--- config.mk ---
export PLATFORM = ihp-sg13g2
export DESIGN_NAME = des_result_fifo
export DESIGN_NICKNAME = d
export VERILOG_FILES = /design/src/rtl/des_result_fifo.sv
export SDC_FILE = /design/constraint.sdc
export NUM_CORES = 1
export LEC_CHECK = 0
export BUFFER_PORTS_ARGS = -buffer_cell sg13g2_buf_2
export CORE_MARGIN = 20
export CORE_UTILIZATION = 55
export DETAILED_ROUTE_END_ITERATION = 8
export PLACE_DENSITY = 0.78
export SYNTH_ARGS = -nofsm -noshare
export SYNTH_HDL_FRONTEND = slang
export SYNTH_SLANG_ARGS = --single-unit
--- constraint.sdc ---
create_clock -name HCLK -period 2.2 [get_ports HCLK]
set_input_delay 0.33 -clock HCLK [delete_from_list [all_inputs] [get_ports HCLK]]
set_output_delay 0.33 -clock HCLK [all_outputs]
set_load 0.005 [all_outputs]
--- src/rtl/des_result_fifo.sv ---
// -----------------------------------------------------------------------------
// des_result_fifo
// Result buffer between the triple-DES core and the AHB-Lite slave controller.
// Every block flagged by the core's `done` pulse is pushed into a small
// circular FIFO. The slave controller drains it with single-cycle read
// requests, so back-to-back encryptions survive a slow bus master.
//
// Ports
//   HCLK      clock, all state changes on the rising edge
//   HRESET    asynchronous active-low reset
//   clear     synchronous flush of contents and overflow (dominates)
//   done      one-cycle pulse, in_data valid
//   in_data   completed output block from the DES core
//   in_ready  combinational ~full, used to gate the core's enable
//   rd_req    pop request from the slave controller
//   rd_data   registered head entry of the last accepted pop
//   rd_valid  one-cycle pulse, rd_data updated this cycle
//   count     number of stored entries
//   full      count == DEPTH
//   empty     count == 0
//   overflow  sticky, a done pulse was dropped because the FIFO was full
// -----------------------------------------------------------------------------
module des_result_fifo #(
  parameter int DEPTH      = 4,
  parameter int DATA_WIDTH = 64
) (
  input  logic                         HCLK,
  input  logic                         HRESET,
  input  logic                         clear,
  input  logic                         done,
  input  logic [DATA_WIDTH-1:0]        in_data,
  output logic                         in_ready,
  input  logic                         rd_req,
  output logic [DATA_WIDTH-1:0]        rd_data,
  output logic                         rd_valid,
  output logic [$clog2(DEPTH+1)-1:0]   count,
  output logic                         full,
  output logic                         empty,
  output logic                         overflow
);

  localparam int PW = $clog2(DEPTH);
  localparam int CW = $clog2(DEPTH+1);

  logic [DATA_WIDTH-1:0] mem [DEPTH];
  logic [PW-1:0]         wp;
  logic [PW-1:0]         rp;
  logic                  rd_acc;
  logic                  wr_acc;

  // Flags decode straight from the registered counter.
  assign full     = (count == CW'(DEPTH));
  assign empty    = (count == '0);
  assign in_ready = ~full;

  // NOTE: every signal driven here gets a value on every path, so no latch
  // can be inferred.
  always_comb begin
    // A read never falls through an empty FIFO, even with a same-cycle write.
    rd_acc = rd_req & ~empty & ~clear;
    // When full, a same-cycle pop frees the slot the write needs.
    wr_acc = done & (~full | rd_acc) & ~clear;
  end

  // NOTE: the storage array has no reset; stale contents are unreachable once
  // the pointers and count are cleared, and leaving it out keeps it plain
  // flops/RAM without a reset tree.
  always_ff @(posedge HCLK) begin
    if (wr_acc) begin
      mem[wp] <= in_data;
    end
  end

  // NOTE: sequential state uses non-blocking assignments so every register
  // samples the pre-edge values; when full, mem[rp] below still reads the old
  // head even though the write targets the same slot.
  always_ff @(posedge HCLK or negedge HRESET) begin
    if (!HRESET) begin
      wp       <= '0;
      rp       <= '0;
      count    <= '0;
      overflow <= 1'b0;
      rd_valid <= 1'b0;
      rd_data  <= '0;
    end else if (clear) begin
      wp       <= '0;
      rp       <= '0;
      count    <= '0;
      overflow <= 1'b0;
      rd_valid <= 1'b0;
    end else begin
      rd_valid <= rd_acc;
      if (rd_acc) begin
        rd_data <= mem[rp];
        rp      <= rp + PW'(1);
      end
      if (wr_acc) begin
        wp <= wp + PW'(1);
      end
      if (done && !wr_acc) begin
        overflow <= 1'b1;
      end
      case ({wr_acc, rd_acc})
        2'b10:   count <= count + CW'(1);
        2'b01:   count <= count - CW'(1);
        default: count <= count;
      endcase
    end
  end

endmodule
## Word level (Yosys, flattened, before mapping)

Memory sizes are Yosys's and may differ from the RTL's. A register that Yosys moved wholly into a read port is not among the register bits.
Index checks and enable logic that the tools add are counted.

| storage, ports and cells | value |
|---|---|
| flip-flop bits (word level) | 9 |
| input port bits | 69 |
| memories | 1 |
| output and inout bits | 72 |
| RAM bits | 256 |

| operators by class | value |
|---|---|
| $add $sub $neg | 4 |
| bitwise operators | 8 |
| reduce and logical (&&, ||, !) cells | 9 |
| mux-type cells | 11 |
| eq/ne operators | 3 |

Memory list:

| name | depth | width | read ports | clocked after Yosys merged registers in | write ports | line | RTL |
|---|---|---|---|---|---|---|---|
| mem | 4 | 64 | 1 | 1 | 1 | 45 | `logic [DATA_WIDTH-1:0] mem [DEPTH];` |

Operator list:

| operator | count |
|---|---|
| $mux 2 | 4 |
| $pmux 3 s2 | 1 |
| $reduce_bool 2->1 | 3 |
| $mux 1 | 5 |
| $add 2x1->2 const B | 2 |
| $and 1x1->1 | 4 |
| $add 3x1->3 const B | 1 |
| $eq 3x3->1 const B | 1 |
| $logic_not 3->1 | 1 |
| $mux 3 | 1 |
| $not 1->1 | 3 |
| $reduce_bool 3->1 | 1 |
| $sub 3x1->3 const B | 1 |
| $eq 2x1->1 const B | 1 |
| $eq 2x2->1 const B | 1 |
| $logic_not 1->1 | 2 |
| $reduce_and 2->1 | 1 |
| $logic_and 1x1->1 | 1 |
| $or 1x1->1 | 1 |

## Longest topological paths before layout

Gate-level depths: netlist of the first run.

| logic depth | value |
|---|---|
| word-level depth | 11 |
| depth in mapped cells | 8 |
| gate-level depth less buffers | 4 |

## Worst setup path after synthesis of the first run

OpenSTA, ideal clock, no wires.

| timing path | value |
|---|---|
| kind | input port to flip-flop |
| start | input port rd_req |
| end | memory mem[3][10] |
| setup time | 118 ps |
| arrival time | 1068 ps |
| required time | 2082 ps |
| stages | 8 |
| slack | 1014 ps |
| cells stage by stage | buf_8 > inv_4 > nand3_1 > buf_4 > nand4_1 > buf_8 > buf_16 > mux2_1 |

| on the way | value |
|---|---|
| longest elaborated chain between the ends | 7 |

Ends and longest elaborated chain:

| what | line | RTL |
|---|---|---|
| from (decl) | 33 | `input logic rd_req,` |
| $and 1x1->1 (2 in series) | 60 | `rd_acc = rd_req & ~empty & ~clear;` |
| $or 1x1->1 | 62 | `wr_acc = done & (~full \| rd_acc) & ~clear;` |
| $and 1x1->1 (2 in series) | 62 |  |
| $mux 1 | 69 | `if (wr_acc) begin` |
| $mux 1 (not written as such) | 70 | `mem[wp] <= in_data;` |
| to (decl) | 45 |  |

Every way passes these cells.

## Worst setup path in the final report of the first run

| timing path | value |
|---|---|
| start | register count[1] |
| end | memory mem[2][27] |

| on the way | value |
|---|---|
| longest elaborated chain between the ends | 9 |

Ends and longest elaborated chain:

| what | line | RTL |
|---|---|---|
| from (decl) | 36 | `output logic [$clog2(DEPTH+1)-1:0] count,` |
| from (signal assigned) | 104 | `2'b10: count <= count + CW'(1);` |
| from (signal assigned) | 105 | `2'b01: count <= count - CW'(1);` |
| from (signal assigned) | 106 | `default: count <= count;` |
| $logic_not 3->1 | 53 | `assign empty = (count == '0);` |
| $not 1->1 | 60 |  |
| $and 1x1->1 (2 in series) | 60 |  |
| $or 1x1->1 (*) | 62 |  |
| $and 1x1->1 (*) (2 in series) | 62 |  |
| $mux 1 (*) | 69 |  |
| $mux 1 (not written as such) (*) | 70 |  |

Mark *: on every way between the ends. The rest lies on a longest branch, timed or not.

==> key figures, run 1 <==
Run status
  – Status: complete, no violations

Logic synthesis
  – Post-synthesis xor/xnor area fraction: 0.00165
  – Share of the synthesized area in compound gates (AO/OA/AOI/OAI): 0.00557
  – Sequential element share of the synthesized area: 0.611
  – Largest family of logic cells by synthesized area: multiplexers
  – Syn Std Cell Area: 26400 sq um
  – Post-synthesis simple-gate area fraction: 0.0107
  – Mux contribution to synthesized area: 0.315
  – Distinct cells, synth: 32
  – Synth Area per Inst: 32.0 sq um
  – Post-Synthesis Cells: 825
  – Synth Register Bits: 329
  – Ys Warns: 1

Min path
  – Min-delay worst type: in2reg
  – Min-delay src: clear

Placement
  – Post-Place Cells: 1260
  – Post-DP HPWL: 31.5 mm
  – Gpl congestion: 0.503
  – Port bufs: 140

Critical path
  – Worst Path Required: 2400 ps
  – Worst path slowest cell: nand4_1
  – Worst setup SP type: flip-flop
  – Crit end category: flip-flop
  – Worst R2R Start: count[1]
  – Worst Setup SP: count[1]
  – Critical path class: reg2reg
  – Max stage delay on crit path: 570 ps
  – Worst-path fanout max: 8
  – Crit path DAT: 1870 ps
  – Crit-path cells: nor2_2, nand3_1, nand4_1, buf_8, buf_1, mux2_1

Power
  – VDD IR max: 0.00605 V
  – Internal power: 15.2 mW
  – Sw Share: 0.164
  – Pwr per Cell Area: 579 nW/um^2
  – Pleak: 1240 nW
  – Comb pwr share: 0.115
  – Sequential power share: 0.596
  – Clk pwr share: 0.290
  – Switch Pwr: 2.97 mW
  – Overall Power: 18.1 mW

Clock network
  – Clock Latency Late Sink: 320 ps
  – Post-CTS Repair Setup Buffers: 0
  – CTS Buffer Depth: 3
  – CTS tree: built
  – Number of buffers created by CTS: 51
  – Clock sink total: 329
  – Clock H-tree levels: 3
  – Clock input transition at the sequential cells of the worst setup and hold paths: 30 ps
  – Post-CTS sizing: 0
  – Root Driver: buf_8
  – Cts hold-fix bufs: 0

Die
  – Starting Density: 0.561
  – Core region area: 47100 sq um
  – Die Span Y: 259 um
  – Io pins: 141
  – Row count: 57
  – Tapcells: 0
  – Die ar.: 67100 sq um
  – Die W: 259 um

Global routing
  – Gr usage total: 0.0820
  – Global-route wire length before repair: 64.0 mm
  – Vias in the first global route: 8811
  – Global route total overflow: 0
  – Initial antenna violation count: 0
  – Largest net degree at the start of global routing: 9

Timing
  – Final period util: 0.760
  – Setup TNS: 0 ps
  – Min cycle time layout: 1670 ps
  – RSZ-0062 raised after global routing: false
  – Slew @ Worst Pin: 651 ps
  – Fmax: 0.598 GHz
  – Max Slew Vio Count: 0
  – Max_slew headroom: 0.741
  – Setup Skew: 9.98 ps
  – Max-fanout violation count: 0
  – Final setup viols: 0
  – Number of hold violations in the final report: 0

Route
  – Via density: 5.76
  – Final WL: 41.2 mm
  – Number of remaining DRC errors: 0
  – 1st-iter DRT viols: 302
  – Via Count: 7593
  – TritonRoute pass-1 iters: 4
  – Routed len/inst: 31.2 um
  – Routed Antenna Nets: 0

Cells and area
  – Most frequent cells in the layout: 329 x dfrbpq_1, 323 x mux2_1, 256 x tiehi
  – Commonest non-fill, non-tap cell in the layout: dfrbpq_1
  – Final net count: 1382
  – Core Util, Final: 0.666
  – Fraction of layout instances using a drive strength above 1: 0.180
  – Layout area overhead: 18.9%
  – Inserted Diodes: 0
  – Final cell count without fillers: 1319

Flow run
  – Max-Cap Viols: 0
==> power groups by stage <==
stage / Sequential (mW) / Combinational (mW) / Clock (mW)
after global routing: 11.0 / 2.29 / 5.51
final: 10.8 / 2.08 / 5.26
after CTS: 10.8 / 2.12 / 5.30
after global placement: 10.8 / 2.06 / 0
after detailed placement: 10.9 / 2.10 / 0
after floorplan: 10.7 / 1.39 / 0
==> through the flow <==
step | cell area, sq um | hold slack (ps) | setup slack, ps
5_1_grt | 31400 | 170 | 355
2_1_floorplan | 28200 | 269 | 1010
3_5_place_dp | 28900 | 303 | 244
3_3_place_gp | 28900 | 278 | 290
6_report | 31400 | 192 | 528
4_1_cts | 31400 | 164 | 478
==> registers in the layout, summed over array words and instances (netlist names) <==
signal / cells
count: 3
mem: 256
overflow: 1
rd_data: 64
rd_valid: 1
rp: 2
wp: 2
==> synth_stat cells <==
cell type  instances  area (sq um)
buf_8             12           283
nor2_1             6          43.5
a22oi_1            1          10.8
mux4_1            64          2440
inv_4              1          10.9
nor3_2             3          49.0
mux2_1           323          5860
buf_4             14           203
nand4_1            2          21.8
nor2_2             1          10.9
nor4_2             1          21.8
nand3b_1           1          12.7
a21oi_1            3          27.2
tiehi              1          7.26
nand3_1            3          27.2
buf_1              7          50.8
o21ai_1            6          54.4
nand2b_1           3          27.2
a221oi_1           2          29.0
xor2_1             2          29.0
inv_2              1          7.26
or2_1              1          9.07
a21o_1             2          25.4
dfrbpq_1         329         16100
inv_1              4          21.8
buf_2              5          45.4
xnor2_1            1          14.5
nand2_1            3          21.8
buf_16            19           862
nor4_1             1          10.9
and2_1             1          9.07
nor2b_1            2          18.1
==> critical path, delay by kind of cell, from the launching register on <==
family,cells,cell delay [ps]
simple gates,3,730
mux,1,180
flops,1,210
buf+inv,2,430
==> area by class of cell <==
class,count,area (sq um)
Sequential cell,329,16100
Fill cell,1955,15700
Multi-Input combinational cell,432,8770
Clock buffer,58,2430
Timing Repair Buffer,237,2130
Tie cell,256,1860
Inverter,6,39.9
Clock inverter,1,5.44
==> routing by layer <==
metal	wire [um]	vias to the layer above	part of all wire	GRT usage
Metal5	0	-	0	0
Metal4	214	2	0.0052	0.000911
Metal3	18200	42	0.44	0.132
Metal2	22700	3420	0.55	0.202
Metal1	-	4129	-	-
==> path summary, 6_finish.rpt <==
check / end / slack [ps] / cells after the start
worst min register to register: overflow / 310 / 2
worst max register to register: mem[2][27] / 530 / 6
max in group asynchronous: overflow / 1330 / 3
min in group asynchronous: rd_data[7] / 270 / 1
worst min-delay path: count[1] / 190 / 2
worst max-delay path: mem[2][27] / 530 / 6
==> cell families (layout without fill, tap and decap cells) <==
group                     count (synthesis)  after routing
and+or+nand+nor                          28             28
buffers and inverters                    63            302
other                                     1            256
DFF                                     329            329
xor gates and xnor gates                  3              3
AOI/OAI and AO/OA                        14             14
muxes                                   387            387
Note: power is estimated with default switching activity, not from simulation.
==> run 2, diff against run 1 <==
- CORE_UTILIZATION: 55 -> 53
- clock period: 2.2 -> 1.5 ns (I/O delays scaled with it)
==> run 2 against run 1 <==
Compared with the run above: design area is 1.2% higher; wire length grew 2.6%; critical path depth unchanged; maximum frequency increased by 22%; sequential cell count did not move; via count is 0.88% higher; register-to-register slack lost 400 ps; combinational power grew 49%; count of clock-buffer cells in the layout unchanged; power is 47% higher; setup slack lost 400 ps; final cell count grew 0.83%.
==> key figures, run 2 (same netlist as run 1, synthesis figures left out) <==
Critical path
  – Delay-heaviest family, CP: buffers and inverters
  – Worst-path fanout max: 8
  – Worst path slowest cell: buf_1
  – Worst-case reg-to-reg path depth: 6
  – Crit-path cells: buf_1, nor3_2, nor3_2, buf_8, buf_1, mux2_1
  – R2R Setup Slk: 130 ps
  – Crit end category: flip-flop
  – Worst R2R Start: count[1]
  – Worst setup SP type: flip-flop
  – Crit path DAT: 1570 ps
  – Worst R2R End: rd_data[12]
  – Max stage delay on crit path: 230 ps
  – Worst Path Required: 1690 ps
  – Critical path class: reg2reg
  – Buf/Inv on CP: 3

Timing
  – Final period util: 0.915
  – Setup Skew: 7.64 ps
  – Number of hold violations in the final report: 0
  – Min cycle time layout: 1370 ps
  – RSZ-0062 raised after global routing: false
  – Final setup viols: 0
  – Setup TNS: 0 ps
  – Fmax: 0.729 GHz
  – Max Slew Vio Count: 0
  – Max-fanout violation count: 0
  – Max_slew headroom: 0.853
  – Slew @ Worst Pin: 369 ps
  – Setup ws final: 128 ps

Cells and area
  – Inserted Diodes: 0
  – Core Util, Final: 0.650
  – Register area: 16100 sq um
  – Biggest register: mem
  – Max FFs per register: 256
  – Most frequent cells in the layout: 329 x dfrbpq_1, 323 x mux2_1, 256 x tiehi
  – Final net count: 1393
  – Regs by FF count: mem (256), rd_data (64), count (3)
  – Fraction of layout instances using a drive strength above 1: 0.194
  – Commonest non-fill, non-tap cell in the layout: dfrbpq_1
  – Final Instance Area: 31700 sq um
  – Layout area overhead: 20.2%
  – FILL cells: 2131
  – Multi-input logic area: 8770 sq um

Min path
  – Min-delay worst type: in2reg
  – WHS Endpoint: rp[0]
  – Hold Path Cell Cnt: 2
  – Min-delay src: clear

Clock network
  – Number of buffers created by CTS: 51
  – Post-CTS sizing: 0
  – Clock sink total: 329
  – Clock input transition at the sequential cells of the worst setup and hold paths: 30 ps
  – Clock H-tree levels: 3
  – CTS Buffer Depth: 3
  – CTS tree: built
  – Root Driver: buf_8
  – Post-CTS Repair Setup Buffers: 0
  – Clock Latency Late Sink: 320 ps
  – Cts hold-fix bufs: 0

Die
  – Io pins: 141
  – Die Span Y: 263 um
  – Row count: 58
  – Core region area: 48800 sq um
  – Starting Density: 0.540
  – Die ar.: 69200 sq um
  – Die W: 263 um
  – Tapcells: 0

Placement
  – Gpl congestion: 0.502
  – Port bufs: 140
  – Pre-CTS WS: 137 ps
  – Instance area after placement: 29300 sq um
  – Post-DP HPWL: 32.1 mm

Route
  – Via Count: 7660
  – Via density: 5.76
  – TritonRoute pass-1 iters: 4
  – Final WL: 42.3 mm
  – Number of remaining DRC errors: 0
  – 1st-iter DRT viols: 353
  – Routed len/inst: 31.8 um
  – Routed Antenna Nets: 0

Power
  – Overall Power: 26.7 mW
  – Pleak: 1330 nW
  – Pwr per Cell Area: 841 nW/um^2
  – VDD IR max: 0.0124 V

Flow run
  – Max-Cap Viols: 0

Global routing
  – Initial antenna violation count: 0
  – Global-route wire length before repair: 64.5 mm
  – Gr usage total: 0.0798
  – Global route total overflow: 0
  – Vias in the first global route: 8786
  – Largest net degree at the start of global routing: 9

Run status
  – Status: complete, no violations
[run 2: cell types whose count changed in the layout (fill, tap and decap cells not counted), sizes merged]
cell / previous run / this run
buf: 295 / 306
[run 2: area by class of cell]
class / instances / share of cell area
Tie cell: 256 / 0.0586
Multi-Input combinational cell: 432 / 0.277
Timing Repair Buffer: 248 / 0.0784
Sequential cell: 329 / 0.508
Clock buffer: 58 / 0.0768
Inverter: 6 / 0.00126
Clock inverter: 1 / 0.000172
[run 2: where the power goes]
group	switching [mW]	total, mW	internal (mW)
registers	0.816	15.9	15.0
clock network	2.55	7.71	5.16
logic	1.01	3.09	2.08
total	4.38	26.7	22.3
[run 2: worst max-delay path by stage]
| stage | cells past startpoint | start | end | slack [ps] |
|---|---|---|---|---|
| after floorplan | 7 | count[0] | mem[1][14] | 370 |
| after global placement | 6 | count[1] | rd_data[12] | 140 |
| after global routing | 6 | count[1] | rd_data[21] | 40 |
| after CTS | 6 | count[1] | rd_data[58] | 130 |
| final | 6 | count[1] | rd_data[12] | 130 |
| after detailed placement | 8 | done | mem[2][34] | 140 |
[run 2: stage by stage]
stage / hold WS (ps) / cells
4_1_cts: 60.0 / 1330
6_report: 94.9 / 1330
3_5_place_dp: 285 / 1271
3_3_place_gp: 278 / 1271
5_1_grt: 53.7 / 1330
2_1_floorplan: 269 / 1080
[run 2: metal layers]
| layer | global-route usage | vias up | routed length (um) | share of wire |
|---|---|---|---|---|
| Metal1 | - | 4144 | - | - |
| Metal2 | 0.202 | 3490 | 23800 | 0.56 |
| Metal3 | 0.125 | 26 | 18300 | 0.43 |
| Metal4 | 0 | 0 | 218 | 0.0052 |
| Metal5 | 0 | - | 0 | 0 |
==> run 3, diff against run 2 <==
- PLACE_DENSITY: 0.78 -> 0.83
==> run 3 against run 2 <==
Compared with the run above: hold slack improved by 30 ps; sequential power about the same; core utilization grew 0.58 points; global-route usage is 0.23 points higher; largest power group unchanged; count of clock-buffer cells in the layout is the same; clock skew fell by 0.99 ps; die area unchanged; register-to-register slack improved by 50 ps; wire length rose by 2.1%; largest cell class unchanged; critical path depth rose by 2; sequential share of layout area down 0.45 points.
==> key figures, run 3 (same netlist as run 1, synthesis figures left out) <==
Timing
  – Number of hold violations in the final report: 0
  – Max Slew Vio Count: 0
  – Slew @ Worst Pin: 317 ps
  – Setup Skew: 6.65 ps
  – RSZ-0062 raised after global routing: false
  – Min cycle time layout: 1330 ps
  – Final setup viols: 0
  – Fmax: 0.754 GHz
  – Setup ws final: 174 ps
  – Max-fanout violation count: 0
  – Final period util: 0.884
  – Max_slew headroom: 0.873

Critical path
  – Worst path slowest cell: mux2_1
  – Crit end category: flip-flop
  – Buf/Inv on CP: 4
  – Worst R2R Start: count[1]
  – Critical path class: reg2reg
  – Crit path DAT: 1510 ps
  – Delay-heaviest family, CP: buffers and inverters
  – Worst Path Required: 1690 ps
  – Worst-case reg-to-reg path depth: 8
  – R2R Setup Slk: 170 ps
  – Crit-path cells: nor2_2, nand3_1, buf_1, nand4_1, buf_8, buf_8, buf_1, mux2_1
  – Max stage delay on crit path: 210 ps
  – Worst setup SP type: flip-flop
  – Worst-path fanout max: 8
  – Worst R2R End: mem[2][20]

Global routing
  – Global-route wire length before repair: 66.0 mm
  – Metal3 usage in global routing: 0.123
  – GR Metal2 Demand/Resource: 0.214
  – Gr usage total: 0.0820
  – Global route total overflow: 0
  – GR Metal4 Demand/Resource: 0.000692
  – Busiest grt layer: Metal2
  – Largest net degree at the start of global routing: 9
  – Initial antenna violation count: 0
  – Vias in the first global route: 8835

Cells and area
  – Most frequent cells in the layout: 329 x dfrbpq_1, 323 x mux2_1, 256 x tiehi
  – Layout area overhead: 21.3%
  – Max FFs per register: 256
  – Final Instance Area: 32000 sq um
  – Regs by FF count: mem (256), rd_data (64), count (3)
  – Register area: 16100 sq um
  – FILL cells: 2087
  – Inserted Diodes: 0
  – Commonest non-fill, non-tap cell in the layout: dfrbpq_1
  – Fraction of layout instances using a drive strength above 1: 0.206
  – Biggest register: mem
  – Final net count: 1398
  – Multi-input logic area: 8770 sq um

Min path
  – Hold Path Cell Cnt: 2
  – Min-delay worst type: in2reg
  – Min-delay src: in_data[46]
  – WHS Endpoint: mem[1][46]

Clock network
  – Clock sink total: 329
  – CTS Buffer Depth: 3
  – Clock H-tree levels: 3
  – CTS tree: built
  – Clock Latency Late Sink: 320 ps
  – Clock input transition at the sequential cells of the worst setup and hold paths: 30 ps
  – Cts hold-fix bufs: 0
  – Number of buffers created by CTS: 51
  – Root Driver: buf_8
  – Post-CTS sizing: 0

Die
  – Die Span Y: 263 um
  – Die ar.: 69200 sq um
  – Io pins: 141
  – Die W: 263 um
  – Core region area: 48800 sq um
  – Starting Density: 0.540
  – Row count: 58
  – Tapcells: 0

Power
  – Overall Power: 26.7 mW
  – Pleak: 1330 nW
  – Pwr per Cell Area: 835 nW/um^2
  – VDD IR max: 0.00892 V

Placement
  – Instance area after placement: 29500 sq um
  – Port bufs: 140
  – Gpl congestion: 0.509
  – Post-DP HPWL: 32.9 mm
  – Pre-CTS WS: -47.2 ps

Route
  – Routed Antenna Nets: 0
  – Metal2 wire length: 24.8 mm
  – Routed len/inst: 32.3 um
  – TritonRoute pass-1 iters: 6
  – Via density: 5.84
  – Via Count: 7796
  – Number of remaining DRC errors: 0
  – DR WL Metal4: 281 um
  – Routed Metal3 length: 18.1 mm
  – Final WL: 43.2 mm
  – 1st-iter DRT viols: 250

Flow run
  – Max-Cap Viols: 0

Run status
  – Status: complete, no violations
run 3: cell types whose count changed in the layout (fill, tap and decap cells not counted):
cell / change
buf_1: -12
buf_8: +10
buf_4: +6
buf_16: +1
run 3: how the worst max path moves through the flow:
stage                            end  cells past startpoint  slack, ps     start
after floorplan           mem[1][14]                      7        370  count[0]
after global placement    mem[3][40]                      7         10      done
after detailed placement  mem[3][48]                      7        -50      done
after CTS                 mem[3][48]                      6         20  count[1]
after global routing      mem[2][20]                      8         60  count[1]
final                     mem[2][20]                      8        170  count[1]
run 3: what timing repair did:
| item | in CTS | in global routing |
|---|---|---|
| hold endpoints to repair | 0 | 0 |
| endpoints found under the setup margin | 0 | 53 |
| setup buffers | 0 | 1 |
run 3: worst register-to-register path, stage delays in order (launching register included):
cell and delay (ps):
dfrbpq_1 200, nor2_2 100, nand3_1 130, buf_1 130, nand4_1 80, buf_8 110, buf_8 90, buf_1 150
mux2_1 210
run 3: cell type report:
class                      count  share of cell area
sequential                   329               0.504
multi-input combinational    432               0.274
timing repair buffer         253              0.0865
clock buffer                  58              0.0761
tie                          256              0.0581
inverter                       6             0.00125
clock inverter                 1            0.000170
run 3: layer usage:
metal | vias up | part of all wire
Metal1 | 4164 | -
Metal2 | 3572 | 0.57
Metal4 | 0 | 0.0065
Metal5 | - | 0
Metal3 | 60 | 0.42
run 3: power breakdown:
part / switching, mW / internal, mW
combinational: 1.02 / 2.10
sequential: 0.853 / 15.0
clock: 2.55 / 5.16
run 3: stage by stage:
stage	TNS [ps]	hold slack [ps]	util	instances
3_5_place_dp	-857	285	0.605	1275
2_1_floorplan	0	269	-	1080
3_3_place_gp	0	284	0.605	1275
6_report	0	125	0.655	1335
4_1_cts	0	95.0	0.655	1334
5_1_grt	0	83.0	0.655	1335
